**config.mk**
```make
export PLATFORM = ihp-sg13g2
export DESIGN_NAME = mem_access_seq_flat
export DESIGN_NICKNAME = d
export VERILOG_FILES = /design/src/rtl/mem_access_seq_if.sv /design/src/rtl/mem_access_seq.sv /design/src/flat_wrapper.sv
export SDC_FILE = /design/constraint.sdc
export NUM_CORES = 1
export LEC_CHECK = 0
export ABC_AREA = 1
export BUFFER_PORTS_ARGS = -buffer_cell sg13g2_buf_2
export CORE_MARGIN = 22
export CORE_UTILIZATION = 50
export CTS_BUF_LIST = sg13g2_buf_16
export CTS_CLUSTER_DIAMETER = 50
export DETAILED_ROUTE_END_ITERATION = 8
export PLACE_DENSITY = 0.8
export SLEW_MARGIN = 40
export SYNTH_ARGS = -nofsm -noshare
export SYNTH_HDL_FRONTEND = slang
export SYNTH_SLANG_ARGS = --single-unit
```
**constraint.sdc**
```tcl
create_clock -name clk -period 1.15 [get_ports clk]
set_input_delay 0 -clock clk [delete_from_list [all_inputs] [get_ports clk]]
set_output_delay 0 -clock clk [all_outputs]
set_load 0.02 [all_outputs]
```
**src/rtl/mem_access_seq_if.sv**
```systemverilog
// ---------------------------------------------------------------------------
// mem_access_seq_if
//
// Purpose:
//   Bundles the request/response handshake between the CPU control FSM and
//   the memory-access sequencer, together with the memory-port signals the
//   sequencer drives. This keeps the sequencer's port list to clk, rst_n and
//   one interface.
//
// Signal summary:
//   Request side : req_valid, req_ready, req_write, req_byte, req_sext,
//                  req_indirect, req_addr, req_wdata
//   Response side: rsp_valid, rsp_rdata, rsp_error, busy
//   Memory side  : mem_address, mem_rdata, mem_wdata, mem_read, mem_write,
//                  mem_byte_enable, mem_resp
//
// Modports:
//   slave  - the sequencer itself
//   master - the surrounding environment (control FSM plus memory)
// ---------------------------------------------------------------------------
interface mem_access_seq_if #(
    parameter int DATA_WIDTH = 16,
    parameter int ADDR_WIDTH = 16
);

    // Request from the control FSM
    logic                    req_valid;
    logic                    req_ready;
    logic                    req_write;
    logic                    req_byte;
    logic                    req_sext;
    logic                    req_indirect;
    logic [ADDR_WIDTH-1:0]   req_addr;
    logic [DATA_WIDTH-1:0]   req_wdata;

    // Response back to the control FSM
    logic                    rsp_valid;
    logic [DATA_WIDTH-1:0]   rsp_rdata;
    logic                    rsp_error;
    logic                    busy;

    // Memory port
    logic [ADDR_WIDTH-1:0]   mem_address;
    logic [DATA_WIDTH-1:0]   mem_rdata;
    logic [DATA_WIDTH-1:0]   mem_wdata;
    logic                    mem_read;
    logic                    mem_write;
    logic [DATA_WIDTH/8-1:0] mem_byte_enable;
    logic                    mem_resp;

    modport slave (
        input  req_valid, req_write, req_byte, req_sext, req_indirect,
               req_addr, req_wdata, mem_rdata, mem_resp,
        output req_ready, rsp_valid, rsp_rdata, rsp_error, busy,
               mem_address, mem_wdata, mem_read, mem_write, mem_byte_enable
    );

    modport master (
        output req_valid, req_write, req_byte, req_sext, req_indirect,
               req_addr, req_wdata, mem_rdata, mem_resp,
        input  req_ready, rsp_valid, rsp_rdata, rsp_error, busy,
               mem_address, mem_wdata, mem_read, mem_write, mem_byte_enable
    );

endinterface

```
**src/rtl/mem_access_seq.sv**
```systemverilog
// ---------------------------------------------------------------------------
// mem_access_seq
//
// Purpose:
//   Memory-access sequencer sitting between the multicycle CPU control FSM
//   and the memory port. It accepts one request at a time (load/store,
//   word/byte, direct/indirect), performs the optional pointer fetch, drives
//   the memory strobes with word-aligned addresses and byte lanes, enforces a
//   wait-state timeout and returns exactly one response per request.
//
// Parameters:
//   DATA_WIDTH     - word width in bits, multiple of 8 and >= 16
//   ADDR_WIDTH     - byte address width, equal to DATA_WIDTH since indirect
//                    pointers are full data words
//   TIMEOUT_CYCLES - wait cycles allowed per memory access; 0 disables
//
// Ports:
//   clk   - system clock, everything changes on the rising edge
//   rst_n - synchronous active-low reset
//   bus   - mem_access_seq_if slave modport (request, response, memory)
// ---------------------------------------------------------------------------
module mem_access_seq #(
    parameter int DATA_WIDTH     = 16,
    parameter int ADDR_WIDTH     = 16,
    parameter int TIMEOUT_CYCLES = 255
) (
    input  logic            clk,
    input  logic            rst_n,
    mem_access_seq_if.slave bus
);

    localparam int NB = DATA_WIDTH / 8;
    localparam int LB = $clog2(NB);

    // Counter is sized so it can hold TIMEOUT_CYCLES-1, the last legal
    // wait count; one extra cycle without mem_resp means a timeout.
    localparam int              CW      = (TIMEOUT_CYCLES < 2) ? 1 : $clog2(TIMEOUT_CYCLES + 1);
    localparam bit              TO_EN   = (TIMEOUT_CYCLES != 0);
    localparam logic [CW-1:0]   TO_LAST = CW'((TIMEOUT_CYCLES > 0) ? (TIMEOUT_CYCLES - 1) : 0);

    typedef enum logic [1:0] {
        IDLE,
        PTR_RD,
        ACCESS,
        RESP
    } state_t;

    state_t                  r_state;
    state_t                  w_nextState;

    logic                    r_write;
    logic                    r_byte;
    logic                    r_sext;
    logic [ADDR_WIDTH-1:0]   r_addr;
    logic [DATA_WIDTH-1:0]   r_wdata;
    logic [DATA_WIDTH-1:0]   r_result;
    logic                    r_error;
    logic [CW-1:0]           r_count;

    logic [LB-1:0]           w_lane;
    logic [ADDR_WIDTH-1:0]   w_alignedAddr;
    logic [7:0]              w_laneByte;
    logic [DATA_WIDTH-1:0]   w_loadValue;
    logic                    w_timeout;
    logic                    w_enterMem;

    logic                    w_reqReady;
    logic                    w_rspValid;
    logic [DATA_WIDTH-1:0]   w_rspRdata;
    logic                    w_rspError;
    logic                    w_memRead;
    logic                    w_memWrite;
    logic [NB-1:0]           w_memBe;
    logic [ADDR_WIDTH-1:0]   w_memAddr;
    logic [DATA_WIDTH-1:0]   w_memWdata;

    // r_addr holds the pointer address while in PTR_RD and is overwritten
    // with the fetched effective address, so one aligned view serves both
    // memory phases.
    assign w_lane        = r_addr[LB-1:0];
    assign w_alignedAddr = {r_addr[ADDR_WIDTH-1:LB], {LB{1'b0}}};

    // Pick the byte addressed by the lane bits out of the returned word.
    always_comb begin
        w_laneByte = bus.mem_rdata[7:0];
        for (int i = 0; i < NB; i++) begin
            if (w_lane == LB'(i)) begin
                w_laneByte = bus.mem_rdata[i*8 +: 8];
            end
        end
    end

    // Byte loads are widened with either sign or zero fill; word loads pass
    // straight through.
    assign w_loadValue = r_byte
        ? {{(DATA_WIDTH-8){r_sext & w_laneByte[7]}}, w_laneByte}
        : bus.mem_rdata;

    // A timeout fires on the last allowed wait cycle only if memory has not
    // answered in that same cycle, so a late mem_resp still completes.
    assign w_timeout = TO_EN && !bus.mem_resp && (r_count == TO_LAST);

    // Any transition into a memory phase restarts the wait counter.
    assign w_enterMem = (w_nextState != r_state) &&
                        ((w_nextState == PTR_RD) || (w_nextState == ACCESS));

    // State register. Reset drops straight to IDLE, abandoning any
    // in-flight transaction without producing a response.
    always_ff @(posedge clk) begin
        if (!rst_n) begin
            r_state <= IDLE;
        end else begin
            r_state <= w_nextState;
        end
    end

    // Next-state and output decode. Everything the memory sees comes from
    // the state and latched registers, so strobes, address and data stay
    // stable for the whole wait period and drop as soon as RESP is entered.
    always_comb begin
        w_nextState = r_state;
        w_reqReady  = 1'b0;
        w_rspValid  = 1'b0;
        w_rspRdata  = '0;
        w_rspError  = 1'b0;
        w_memRead   = 1'b0;
        w_memWrite  = 1'b0;
        w_memBe     = '1;
        w_memAddr   = '0;
        w_memWdata  = '0;

        unique case (r_state)
            IDLE: begin
                w_reqReady = 1'b1;
                if (bus.req_valid) begin
                    w_nextState = bus.req_indirect ? PTR_RD : ACCESS;
                end
            end

            PTR_RD: begin
                w_memRead = 1'b1;
                w_memAddr = w_alignedAddr;
                if (bus.mem_resp) begin
                    w_nextState = ACCESS;
                end else if (w_timeout) begin
                    w_nextState = RESP;
                end
            end

            ACCESS: begin
                w_memAddr = w_alignedAddr;
                if (r_write) begin
                    w_memWrite = 1'b1;
                    if (r_byte) begin
                        w_memWdata = {NB{r_wdata[7:0]}};
                        w_memBe    = NB'(1) << w_lane;
                    end else begin
                        w_memWdata = r_wdata;
                    end
                end else begin
                    w_memRead = 1'b1;
                end
                if (bus.mem_resp || w_timeout) begin
                    w_nextState = RESP;
                end
            end

            RESP: begin
                w_rspValid  = 1'b1;
                w_rspRdata  = r_result;
                w_rspError  = r_error;
                w_nextState = IDLE;
            end

            default: begin
                w_nextState = IDLE;
            end
        endcase
    end

    // Request fields are captured on acceptance; the effective address is
    // replaced by the fetched pointer, and the result/error pair is captured
    // when the access completes or times out. Stores always report zero.
    always_ff @(posedge clk) begin
        if (!rst_n) begin
            r_write  <= 1'b0;
            r_byte   <= 1'b0;
            r_sext   <= 1'b0;
            r_addr   <= '0;
            r_wdata  <= '0;
            r_result <= '0;
            r_error  <= 1'b0;
        end else begin
            unique case (r_state)
                IDLE: begin
                    if (bus.req_valid) begin
                        r_write <= bus.req_write;
                        r_byte  <= bus.req_byte;
                        r_sext  <= bus.req_sext;
                        r_addr  <= bus.req_addr;
                        r_wdata <= bus.req_wdata;
                    end
                end

                PTR_RD: begin
                    if (bus.mem_resp) begin
                        r_addr <= ADDR_WIDTH'(bus.mem_rdata);
                    end else if (w_timeout) begin
                        r_result <= '0;
                        r_error  <= 1'b1;
                    end
                end

                ACCESS: begin
                    if (bus.mem_resp) begin
                        r_result <= r_write ? '0 : w_loadValue;
                        r_error  <= 1'b0;
                    end else if (w_timeout) begin
                        r_result <= '0;
                        r_error  <= 1'b1;
                    end
                end

                default: begin
                end
            endcase
        end
    end

    // Wait-cycle counter: cleared on entry to a memory phase and advanced
    // on every cycle memory keeps us waiting.
    always_ff @(posedge clk) begin
        if (!rst_n) begin
            r_count <= '0;
        end else if (w_enterMem) begin
            r_count <= '0;
        end else if (TO_EN && ((r_state == PTR_RD) || (r_state == ACCESS)) && !bus.mem_resp) begin
            r_count <= r_count + 1'b1;
        end
    end

    assign bus.req_ready       = w_reqReady;
    assign bus.busy            = (r_state != IDLE);
    assign bus.rsp_valid       = w_rspValid;
    assign bus.rsp_rdata       = w_rspRdata;
    assign bus.rsp_error       = w_rspError;
    assign bus.mem_read        = w_memRead;
    assign bus.mem_write       = w_memWrite;
    assign bus.mem_byte_enable = w_memBe;
    assign bus.mem_address     = w_memAddr;
    assign bus.mem_wdata       = w_memWdata;

endmodule

```
**src/flat_wrapper.sv**
```systemverilog
// flat-port wrapper written by rule: the top's interface ports become plain ports
module mem_access_seq_flat 
#(
    parameter int DATA_WIDTH     = 16,
    parameter int ADDR_WIDTH     = 16,
    parameter int TIMEOUT_CYCLES = 255
)
  (clk, rst_n, bus_req_valid, bus_req_write, bus_req_byte, bus_req_sext, bus_req_indirect, bus_req_addr, bus_req_wdata, bus_mem_rdata, bus_mem_resp, bus_req_ready, bus_rsp_valid, bus_rsp_rdata, bus_rsp_error, bus_busy, bus_mem_address, bus_mem_wdata, bus_mem_read, bus_mem_write, bus_mem_byte_enable);
  mem_access_seq_if #(.DATA_WIDTH(DATA_WIDTH), .ADDR_WIDTH(ADDR_WIDTH)) bus_i ();
  input  logic clk;
  input  logic rst_n;
  input wire logic [$bits(bus_i.req_valid)-1:0] bus_req_valid;
  input wire logic [$bits(bus_i.req_write)-1:0] bus_req_write;
  input wire logic [$bits(bus_i.req_byte)-1:0] bus_req_byte;
  input wire logic [$bits(bus_i.req_sext)-1:0] bus_req_sext;
  input wire logic [$bits(bus_i.req_indirect)-1:0] bus_req_indirect;
  input wire logic [$bits(bus_i.req_addr)-1:0] bus_req_addr;
  input wire logic [$bits(bus_i.req_wdata)-1:0] bus_req_wdata;
  input wire logic [$bits(bus_i.mem_rdata)-1:0] bus_mem_rdata;
  input wire logic [$bits(bus_i.mem_resp)-1:0] bus_mem_resp;
  output wire logic [$bits(bus_i.req_ready)-1:0] bus_req_ready;
  output wire logic [$bits(bus_i.rsp_valid)-1:0] bus_rsp_valid;
  output wire logic [$bits(bus_i.rsp_rdata)-1:0] bus_rsp_rdata;
  output wire logic [$bits(bus_i.rsp_error)-1:0] bus_rsp_error;
  output wire logic [$bits(bus_i.busy)-1:0] bus_busy;
  output wire logic [$bits(bus_i.mem_address)-1:0] bus_mem_address;
  output wire logic [$bits(bus_i.mem_wdata)-1:0] bus_mem_wdata;
  output wire logic [$bits(bus_i.mem_read)-1:0] bus_mem_read;
  output wire logic [$bits(bus_i.mem_write)-1:0] bus_mem_write;
  output wire logic [$bits(bus_i.mem_byte_enable)-1:0] bus_mem_byte_enable;
  assign bus_i.req_valid = bus_req_valid;
  assign bus_i.req_write = bus_req_write;
  assign bus_i.req_byte = bus_req_byte;
  assign bus_i.req_sext = bus_req_sext;
  assign bus_i.req_indirect = bus_req_indirect;
  assign bus_i.req_addr = bus_req_addr;
  assign bus_i.req_wdata = bus_req_wdata;
  assign bus_i.mem_rdata = bus_mem_rdata;
  assign bus_i.mem_resp = bus_mem_resp;
  assign bus_req_ready = bus_i.req_ready;
  assign bus_rsp_valid = bus_i.rsp_valid;
  assign bus_rsp_rdata = bus_i.rsp_rdata;
  assign bus_rsp_error = bus_i.rsp_error;
  assign bus_busy = bus_i.busy;
  assign bus_mem_address = bus_i.mem_address;
  assign bus_mem_wdata = bus_i.mem_wdata;
  assign bus_mem_read = bus_i.mem_read;
  assign bus_mem_write = bus_i.mem_write;
  assign bus_mem_byte_enable = bus_i.mem_byte_enable;
  mem_access_seq #(.DATA_WIDTH(DATA_WIDTH), .ADDR_WIDTH(ADDR_WIDTH), .TIMEOUT_CYCLES(TIMEOUT_CYCLES)) u_core (.clk(clk), .rst_n(rst_n), .bus(bus_i));
endmodule
```
==> results of run 1 <==
==> layout make-up <==
cell class / instances / area (sq um) / share of cell area
inverter: 46 / 261.3 / 0.02944
clock inverter: 2 / 10.89 / 0.001227
tie: 63 / 457.2 / 0.05152
sequential: 62 / 3037 / 0.3423
timing repair buffer: 179 / 1689 / 0.1904
multi-input combinational: 302 / 2647 / 0.2983
clock buffer: 17 / 771.1 / 0.08689
==> state kept, by name, indices dropped and copies added (netlist names) <==
name	cells
u_core.r_wdata	16
u_core.r_count	8
u_core.r_byte	1
u_core.r_sext	1
u_core.r_result	16
u_core.r_write	1
u_core.r_addr	16
u_core.r_error	1
u_core.r_state	2
==> through the flow <==
stage / utilization / power [W]
detailed placement: 0.6368 / 0.003865
finish: 0.7301 / 0.006803
global placement: 0.6368 / 0.003840
CTS: 0.7206 / 0.006814
floorplan: - / 0.003619
global route: 0.7301 / 0.007013
==> worst paths after layout <==
kind	start	end	slack [ps]	cells past startpoint
setup / recovery	u_core.r_state[1]$_SDFF_PN0_	u_core.r_result[9]$_SDFFE_PN0P_	90	9
hold / removal	rst_n	u_core.r_addr[13]$_SDFFE_PN0P_	20	3
setup reg to reg	u_core.r_state[1]$_SDFF_PN0_	u_core.r_result[9]$_SDFFE_PN0P_	90	9
hold reg to reg	u_core.r_wdata[13]$_SDFFE_PN0P_	u_core.r_wdata[13]$_SDFFE_PN0P_	290	2
==> kinds of logic (layout without fill, tap and decap cells) <==
| family | count (synthesis) | after routing |
|---|---|---|
| AND/OR/NAND/NOR | 163 | 163 |
| other | 2 | 63 |
| AO/OA/AOI/OAI | 139 | 139 |
| flip-flops | 62 | 62 |
| buffers and inverters | 72 | 244 |
==> cells in the final DEF (no fill, tap or decap), drive strengths merged <==
master | Yosys | routed
buf | 26 | 179
a21oi | 84 | 84
dfrbpq | 62 | 62
tiehi | 1 | 62
nand2 | 56 | 56
o21ai | 54 | 54
nor2 | 51 | 51
inv | 46 | 48
nor2b | 43 | 43
dlygate4sd3 | 0 | 17
nor3 | 6 | 6
nand3 | 3 | 3
and2 | 3 | 3
nand2b | 1 | 1
a22oi | 1 | 1
tielo | 1 | 1
==> what timing repair did <==
action	CTS	global route
cloned	0	0
setup endpoints to repair	19	27
hold buffers	14	3
gates resized for setup	3	8
pin swaps	0	2
endpoints found under the hold margin	14	3
setup buffers	0	6
==> critical path: stages, from the launching register on <==
cell and delay (ps):
dfrbpq_1 200, inv_1 50, nand2_2 80, inv_2 60, nand2_1 90, and2_1 110
nand2_2 70, buf_1 140, nand2_1 70, a21oi_1 80
==> power groups by stage <==
stage                     registers, W  clock network (W)  logic, W
after floorplan                0.00318                  0  0.000434
final                          0.00318            0.00290  0.000721
after global routing           0.00319            0.00302  0.000802
after detailed placement       0.00320                  0  0.000662
after CTS                      0.00318            0.00293  0.000698
after global placement         0.00320                  0  0.000641
==> per-layer routing <==
metal | vias up | track usage
Metal5 | - | 0
Metal4 | 5 | 0
Metal3 | 73 | 0.1171
Metal2 | 1553 | 0.2315
Metal1 | 1864 | -
==> results.md, run 1 <==
* Status: complete, but fails checks
* Failing checks: max-fanout violations
* TAP cells at 0
* Simple-gate area share of the yosys netlist at 0.2225
* Clock latency on the worst-skew pair at 220 ps
* Proportion of netlist area held by the largest area contributor at 0.4915
* Largest net degree at the start of global routing at 17
* Die height at about 160 um
* Max-slew violation count at 0
* DIE WIDTH at 155.2 um
* Synth area leaders: dfrbpq_1, a21oi_1, o21ai_1, nor2b_1, nor2_1
* Reg power frac at 0.468
* Non-Filler Instances at 671
* Gate power share at 0.106
* Number of global-route vias before repair at around 3.5k
* Top-Level Pins at 112
* Max-fanout violation count at 1
* CP startpoint kind: flop
* Hold WS at around 19 ps
* Share of cells above drive strength 1 at 0.2414
* Setup violations, final at 0
* DR vias/cell at 5.209
* Top Layer Used: Metal5
* Max Cap Viol at 0
* PortBufs at 110
* Row count at 29
* Starting DRC count in detailed routing at ~170
* Crit path kind: reg2reg
* Final instance area at 0.008874 sq mm
* Metal3 wire len at approximately 5500 um
* Final min period at ~1100 ps
* Initial Utilization at 0.5084
* GRT Overall Usage at 0.08357
* Syn-to-layout area delta at 43.60%
* Clock network fraction of total power at 0.426
* Clk buf depth at 2
* Worst Setup Slack, final at 92.14 ps
* Cell total after placement at between 600 and 700
* CTS root buffer: buf_16
* Die area at between 0.02 and 0.025 sq mm
* Worst slew pin tran at about 190 ps
* Psw at roughly 0.0012 W
* Post-Syn Area per Cell at about 14 sq um
* Post-Route Setup TNS at 0 ps
* Multiplexer area fraction after synthesis at 0
* Clock edge transition at the registers on the reported setup and hold paths at roughly 20 ps
* Post-synthesis sequential area ratio at 0.4915
* Hold WC Path Type: in2reg
* Yosys reg bits at 62
* Final cycle utilization of the critical path at 0.9199
* Crit Path Max Fanout at 5
* CTS buffer count at 17
* Sw Share at 0.1830
* Top cells by count, synth: a21oi_1, dfrbpq_1, o21ai_1
* Worst VDD drop at between 0.01 and 0.015 V
* Clk_skew at between 20 and 25 ps
* Final wirelength at 14,700 um
* Internal at approximately 0.0056 W
* Compound-cell area share of the yosys netlist at 0.2052
* Core area at 0.01215 sq mm
* Max frequency at approximately 950 MHz
* TritonCTS clock tree: done
* Synth warn at 1
* Count leader, synth: a21oi_1
* Grt total ovfl at 0
* Largest family of logic cells by synthesized area: simple AND/OR/NAND/NOR gates
* Post-Syn Area at approximately 0.0062 sq mm
* First-pass GRT wire length at between 20,000 and 25,000 um
* Metal4 wire length at about 380 um
* Initial antenna violation count at 0
* Filler cell count at 580
* XOR/XNOR share of the synthesized area at 0
* Residual DRC at 0
* Area leader, netlist: dfrbpq_1
* RSZ-0062 raised after global routing: false
* Synth cell types at 22
* Final Hold Fails at 0
* Via count at about 3.5k
* GPL Wtd Cong at 0.5141
* Max_slew headroom at 0.9254
* WL Metal2 at 8733 um
* Final net count at roughly 730
* Power per Cell Area at around 770 mW/mm^2
* Drt pass-1 iters at 4
* Post-Place Cell Area at around 0.0077 sq mm
* CP Capture Type: flop
* Wire per inst at about 22 um
* Arr. time, crit path at about 1200 ps
* Pre-CTS WS at just under 80 ps
* Gate Count Post-Synth at ~440
* CTS Sinks at a little over 60
* Crit path required time at about 1200 ps
* # diodes at 0
* CTS H-Tree Depth at 4
* Routed Antenna Nets at 0
* Final HPWL DP at roughly 12,000 um
* Synth Flop Type: dfrbpq_1
* Static leakage at about 270 nW
(Power assumes the default switching activity.)
==> run 2, diff against run 1 <==
Settings changed: CORE_UTILIZATION 50 to 41, PLACE_DENSITY 0.8 to 0.68.
==> run 2 against run 1 <==
Compared with the run above:
- the flow still finishes with violations (max-fanout violations)
- sequential power about the same
- design area up 0.10%
- utilization down 13 points
- first-iteration DRC count down 27%
- clock power about the same
- die area up 16%
- power about the same
- combinational power about the same
==> results.md, run 2 (same netlist as run 1, synthesis figures left out) <==
* CP startpoint kind: flop
* Clock edge transition at the registers on the reported setup and hold paths at 20 ps (about the same)
* Power per Cell Area at 765.5 mW/mm^2 (-0.13%)
* Cell total after placement at 629 (unchanged)
* TritonCTS clock tree: done
* Setup violations, final at 0 (unchanged)
* Clk_skew at 14.98 ps (-5.749 ps)
* Tot Pwr at 0.006801 W (about the same)
* Via count at 3,421 (-2.1%)
* Psw at 0.001235 W (-0.77%)
* CTS root buffer: buf_16
* TAP cells at 0 (unchanged)
* Final HPWL DP at 12,000 um (+0.60%)
* Wire per inst at 21.63 um (-1.2%)
* Max frequency at 934.2 MHz (-1.2%)
* Max-slew violation count at 0 (unchanged)
* Syn-to-layout area delta at 43.75%
* Sw Share at 0.1816 (-0.001355)
* Max Cap Viol at 0 (unchanged)
* Share of cells above drive strength 1 at 0.2433 (+0.001893)
* DR vias/cell at 5.076 (-2.6%)
* Metal4 Use GR at 0 (unchanged)
* Max_slew headroom at 0.9293 (+0.003937)
* Worst hold stages at 3 (unchanged)
* Final wirelength at 14,580 um (-0.80%)
* Grt total ovfl at 0 (unchanged)
* GRT Overall Usage at 0.07123 (-0.01234)
* Clk buf depth at 2 (unchanged)
* CP Cell Sequence: inv_1, nand2_2, inv_1, nand2_2, nor2_2, buf_4, o21ai_1, a21oi_1
* Commonest non-fill, non-tap cell in the layout: buf_2
* FF-to-FF setup slack at 80 ps (about the same)
* Starting DRC count in detailed routing at 124 (-27%)
* Initial antenna violation count at 0 (unchanged)
* DIE WIDTH at 166.8 um (+7.5%)
* Residual DRC at 0 (unchanged)
* Row count at 32 (+10%)
* Final min period at 1070 ps (+12.58 ps)
* CTS H-Tree Depth at 4 (unchanged)
* Critical R2R Capture: u_core.r_result[8]$_SDFFE_PN0P_
* Final cycle utilization of the critical path at 0.9308 (+0.01094)
* Grt Metal2 use at 0.1994 (-0.03212)
* Crit Path Max Fanout at 8 (+3)
* CTS buffer count at 17 (unchanged)
* Crit path kind: reg2reg
* Hold WC Path Type: in2reg
* Worst path max stage delay at 210 ps (about the same)
* Internal at 0.005565 W (+0.13%)
* Initial Utilization at 0.4174 (-0.09103)
* Die height at 166.8 um (+7.5%)
* GPL Wtd Cong at 0.5223 (+1.6%)
* Top-Level Pins at 112 (unchanged)
* Die area at 0.02781 sq mm (+16%)
* Most frequent cells in the layout: buf_2, a21oi_1, dfrbpq_1, tiehi, o21ai_1
* Failing checks: max-fanout violations
* CTS Sinks at 62 (unchanged)
* Non-Filler Instances at 674 (+0.45%)
* Drt pass-1 iters at 4 (unchanged)
* Status: complete, but fails checks
* Static leakage at 423.4 nW (+58%)
* Routed Antenna Nets at 0 (unchanged)
* Crit path required time at 1240 ps (about the same)
* Largest net degree at the start of global routing at 17 (unchanged)
* Worst reg2reg startpoint: u_core.r_state[0]$_SDFF_PN0_
* Clock network fraction of total power at 0.426 (about the same)
* Cells on worst reg2reg path at 8 (-1)
* Clock latency on the worst-skew pair at 220 ps (about the same)
* Max-fanout violation count at 1 (unchanged)
* GRT Metal3 Usage at 0.09790 (-0.01918)
* Core area at 0.01481 sq mm (+22%)
* # diodes at 0 (unchanged)
* Filler cell count at 820 (+41%)
* Final Hold Fails at 0 (unchanged)
* Hold Path Sink: u_core.r_wdata[14]$_SDFFE_PN0P_
* Number of global-route vias before repair at 3,412 (-3.5%)
* Final net count at 730 (+0.41%)
* Crit-path leading delay family: buffers and inverters
* Cell at the slowest stage of the critical path: dfrbpq_1
* CP Capture Type: flop
* GR peak layer: Metal2
* Arr. time, crit path at 1160 ps (about the same)
* Gate power share at 0.106 (about the same)
* HP Start: bus_req_wdata[14]
* Leading registers by flop count: u_core.r_addr (16), u_core.r_result (16), u_core.r_wdata (16)
* Reg power frac at 0.468 (about the same)
* Worst VDD drop at 0.01111 V (-21%)
* Worst slew pin tran at 177.3 ps (-9.873 ps)
* Crit path buf inv count at 3 (unchanged)
* PortBufs at 110 (unchanged)
* First-pass GRT wire length at 22,340 um (about the same)
==> run 2: per-layer routing <==
layer   up-vias  wire length (um)  share of wire
Metal5        -                12        0.00082
Metal4        2               364          0.025
Metal3       66              5543           0.38
Metal2     1481              8657           0.59
Metal1     1872                 -              -
==> run 2: what timing repair did <==
| item | 4_1_cts | 5_1_grt |
|---|---|---|
| hold buffers | 15 | 0 |
| setup endpoints to repair | 0 | 26 |
| setup buffers | 0 | 11 |
| gates resized for setup | 0 | 7 |
| hold endpoints to repair | 17 | 0 |
==> run 2: cell type report <==
| cell class | count | area, sq um | share of cell area |
|---|---|---|---|
| Sequential cell | 62 | 3037 | 0.3419 |
| Multi-Input combinational cell | 302 | 2647 | 0.2980 |
| Timing Repair Buffer | 182 | 1704 | 0.1918 |
| Clock buffer | 17 | 771.1 | 0.08681 |
| Tie cell | 63 | 457.2 | 0.05147 |
| Inverter | 46 | 255.8 | 0.02880 |
| Clock inverter | 2 | 10.89 | 0.001225 |
==> run 2: stage by stage <==
| step | instance area [sq um] | setup slack, ps | utilization | TNS (ps) | hold WS (ps) |
|---|---|---|---|---|---|
| 2_1_floorplan | 6623 | 143.2 | - | 0 | 139.8 |
| 3_3_place_gp | 7758 | 103.9 | 0.5240 | 0 | 194.9 |
| 3_5_place_dp | 7758 | 59.35 | 0.5240 | 0 | 199.4 |
| 4_1_cts | 8785 | 1.788 | 0.5934 | 0 | 0.1045 |
| 5_1_grt | 8883 | -3.958 | 0.6000 | -6.587 | 8.607 |
| 6_report | 8883 | 79.56 | 0.6000 | 0 | 3.943 |
==> run 2: how the worst max path moves through the flow <==
| stage | start | cells past startpoint | end | slack [ps] |
|---|---|---|---|---|
| after floorplan | u_core.r_state[0]$_SDFF_PN0_ | 6 | u_core.r_addr[10]$_SDFFE_PN0P_ | 140 |
| after global placement | u_core.r_count[2]$_SDFFE_PP0P_ | 8 | u_core.r_result[2]$_SDFFE_PN0P_ | 100 |
| after detailed placement | u_core.r_state[0]$_SDFF_PN0_ | 8 | u_core.r_result[8]$_SDFFE_PN0P_ | 60 |
| after CTS | u_core.r_state[0]$_SDFF_PN0_ | 7 | bus_mem_wdata[9] | 2 |
| after global routing | u_core.r_state[1]$_SDFF_PN0_ | 9 | u_core.r_addr[6]$_SDFFE_PN0P_ | -4 |
| final | u_core.r_state[0]$_SDFF_PN0_ | 8 | u_core.r_result[8]$_SDFFE_PN0P_ | 80 |
==> run 2: power by group through the flow <==
| stage | sequential (W) | clock [W] | combinational, W |
|---|---|---|---|
| 2_1_floorplan | 0.00318 | 0 | 0.000434 |
| 3_3_place_gp | 0.00320 | 0 | 0.000656 |
| 3_5_place_dp | 0.00320 | 0 | 0.000668 |
| 4_1_cts | 0.00318 | 0.00293 | 0.000703 |
| 5_1_grt | 0.00319 | 0.00302 | 0.000805 |
| 6_report | 0.00318 | 0.00290 | 0.000720 |
==> run 2: worst reg2reg max path: cells and delay by family (launching register included) <==
family,cells,stage delay (ps)
AND/OR/NAND/NOR,3,290
AO/OA/AOI/OAI,2,170
buffers and inverters,3,290
flip-flops,1,210
==> run 3, diff against run 2 <==
--- a/constraint.sdc
+++ b/constraint.sdc
@@ -3,2 +3,2 @@
 set_output_delay 0 -clock clk [all_outputs]
-set_load 0.02 [all_outputs]
+set_load 0.05 [all_outputs]
==> run 3 against run 2 <==
Compared with the run above:
- the run still ends with max-fanout violations unresolved
- maximum frequency down 0.31%
- utilization fell by 0.54 points
- critical path depth shrank 1
- cell count fell by 2.2%
- critical endpoint is now u_core.r_result[6]$_SDFFE_PN0P_
- highest routed layer is now Metal4
==> results.md, run 3 (same netlist as run 1, synthesis figures left out) <==
* TAP cells at 0 (unchanged)
* Wire per inst at 22.21 um (+2.7%)
* Final wirelength at 14,630 um (+0.39%)
* Setup violations, final at 0 (unchanged)
* CTS root buffer: buf_16
* Internal at 0.005550 W (-0.27%)
* Commonest non-fill, non-tap cell in the layout: buf_2
* Starting DRC count in detailed routing at 111 (-10%)
* Initial antenna violation count at 0 (unchanged)
* DIE WIDTH at 166.8 um (unchanged)
* Max_slew headroom at 0.9297 (about the same)
* Core area at 0.01481 sq mm (unchanged)
* Final net count at 715 (-2.1%)
* Crit Path Max Fanout at 8 (unchanged)
* Initial Utilization at 0.4174 (unchanged)
* TritonCTS clock tree: done
* Row count at 32 (unchanged)
* Routed Antenna Nets at 0 (unchanged)
* Reg power frac at 0.465 (-0.003)
* Max frequency at 931.3 MHz (-0.31%)
* Sw Share at 0.1900 (+0.008409)
* Final cycle utilization of the critical path at 0.9337 (+0.002895)
* Drt pass-1 iters at 4 (unchanged)
* Number of global-route vias before repair at 3,442 (+0.88%)
* CTS H-Tree Depth at 4 (unchanged)
* Tot Pwr at 0.006852 W (+0.76%)
* CTS buffer count at 17 (unchanged)
* Top-Level Pins at 112 (unchanged)
* CP Capture Type: flop
* Final Hold Fails at 0 (unchanged)
* Clk buf depth at 2 (unchanged)
* Filler cell count at 838 (+2.2%)
* RSZ-0062 raised after global routing: true
* GPL Wtd Cong at 0.5271 (+0.92%)
* Final HPWL DP at 11,950 um (-0.34%)
* Failing checks: max-fanout violations
* Clk_skew at 7.989 ps (-6.994 ps)
* Die height at 166.8 um (unchanged)
* Final min period at 1074 ps (+3.329 ps)
* Share of cells above drive strength 1 at 0.2625 (+0.01920)
* Clock latency on the worst-skew pair at 210 ps (about the same)
* Arr. time, crit path at 1150 ps (about the same)
* Power per Cell Area at 778.4 mW/mm^2 (+1.7%)
* Psw at 0.001302 W (+5.4%)
* Grt total ovfl at 0 (unchanged)
* Via count at 3,345 (-2.2%)
* Worst slew pin tran at 176.2 ps (-1.109 ps)
* PortBufs at 110 (unchanged)
* Clock edge transition at the registers on the reported setup and hold paths at 20 ps (about the same)
* Max-slew violation count at 0 (unchanged)
* Syn-to-layout area delta at 42.45%
* First-pass GRT wire length at 22,240 um (-0.45%)
* Crit path required time at 1230 ps (about the same)
* Largest net degree at the start of global routing at 17 (unchanged)
* Static leakage at 426.1 nW (+0.66%)
* CTS Sinks at 62 (unchanged)
* Hold WC Path Type: in2reg
* Leading registers by flop count: u_core.r_addr (16), u_core.r_result (16), u_core.r_wdata (16)
* Clock network fraction of total power at 0.424 (-0.002)
* DR vias/cell at 5.076 (about the same)
* Most frequent cells in the layout: buf_2, a21oi_1, tiehi, dfrbpq_1, o21ai_1
* Max Cap Viol at 0 (unchanged)
* Residual DRC at 0 (unchanged)
* Worst VDD drop at 0.02363 V (+110%)
* CP startpoint kind: flop
* GRT Overall Usage at 0.07105 (-0.0001759)
* Die area at 0.02781 sq mm (unchanged)
* # diodes at 0 (unchanged)
* Crit path kind: reg2reg
* Status: complete, but fails checks
* Post-Route Setup TNS at 0 ps (unchanged)
* Gate power share at 0.112 (+0.006)
* Max-fanout violation count at 1 (unchanged)
## run 3: power groups by stage
stage          clock [W]  combinational [W]  sequential [W]
5_1_grt          0.00302           0.000845         0.00320
3_5_place_dp           0           0.000719         0.00320
2_1_floorplan          0           0.000500         0.00319
4_1_cts          0.00294           0.000747         0.00318
3_3_place_gp           0           0.000708         0.00320
6_report         0.00290           0.000766         0.00318
## run 3: through the flow
step | worst slack, ps | hold WS (ps) | utilization | instance area (sq um) | instances
5_1_grt | -5.346 | 2.190 | 0.5946 | 8803 | 659
4_1_cts | -0.8398 | 2.180 | 0.5868 | 8687 | 654
2_1_floorplan | -35.86 | 139.8 | - | 6630 | 499
3_5_place_dp | 43.37 | 213.2 | 0.5213 | 7718 | 626
6_report | 76.23 | 8.627 | 0.5946 | 8803 | 659
3_3_place_gp | 95.63 | 204.9 | 0.5213 | 7718 | 626
## run 3: worst paths after layout
kind	start	to	slack (ps)	depth (start not counted)
setup / recovery	u_core.r_state[1]$_SDFF_PN0_	u_core.r_result[6]$_SDFFE_PN0P_	80	7
setup reg to reg	u_core.r_state[1]$_SDFF_PN0_	u_core.r_result[6]$_SDFFE_PN0P_	80	7
hold reg to reg	u_core.r_wdata[12]$_SDFFE_PN0P_	u_core.r_wdata[12]$_SDFFE_PN0P_	290	2
hold / removal	bus_req_wdata[2]	u_core.r_wdata[2]$_SDFFE_PN0P_	9	3
## run 3: area by class of cell
cell class	count	area [sq um]	area share
multi-input cells	302	2662	0.3023
clock inverters	2	10.89	0.001237
inverters	46	263.1	0.02988
flip-flops and latches	62	3039	0.3452
tie cells	63	457.2	0.05194
clock buffers	17	771.1	0.08759
repair buffers	167	1600	0.1818
## run 3: timing repair
item	CTS	global route
gates resized for setup	10	20
hold endpoints to repair	9	0
pin swaps	0	3
endpoints found under the setup margin	20	58
setup buffers	0	5
hold buffers	9	0
## run 3: critical path, cell delays in order, from the launching register on
cell,delay (ps)
dfrbpq_1,230
nand2_2,110
inv_1,80
nand2_2,80
nor2_2,110
buf_2,140
nand2_1,90
a21oi_1,100
## run 3: routing by layer
layer,GRT usage,vias up,wire [um]
Metal5,0,-,0
Metal4,0,0,400
Metal3,0.09839,61,5525
Metal2,0.1979,1446,8708
Metal1,-,1838,-
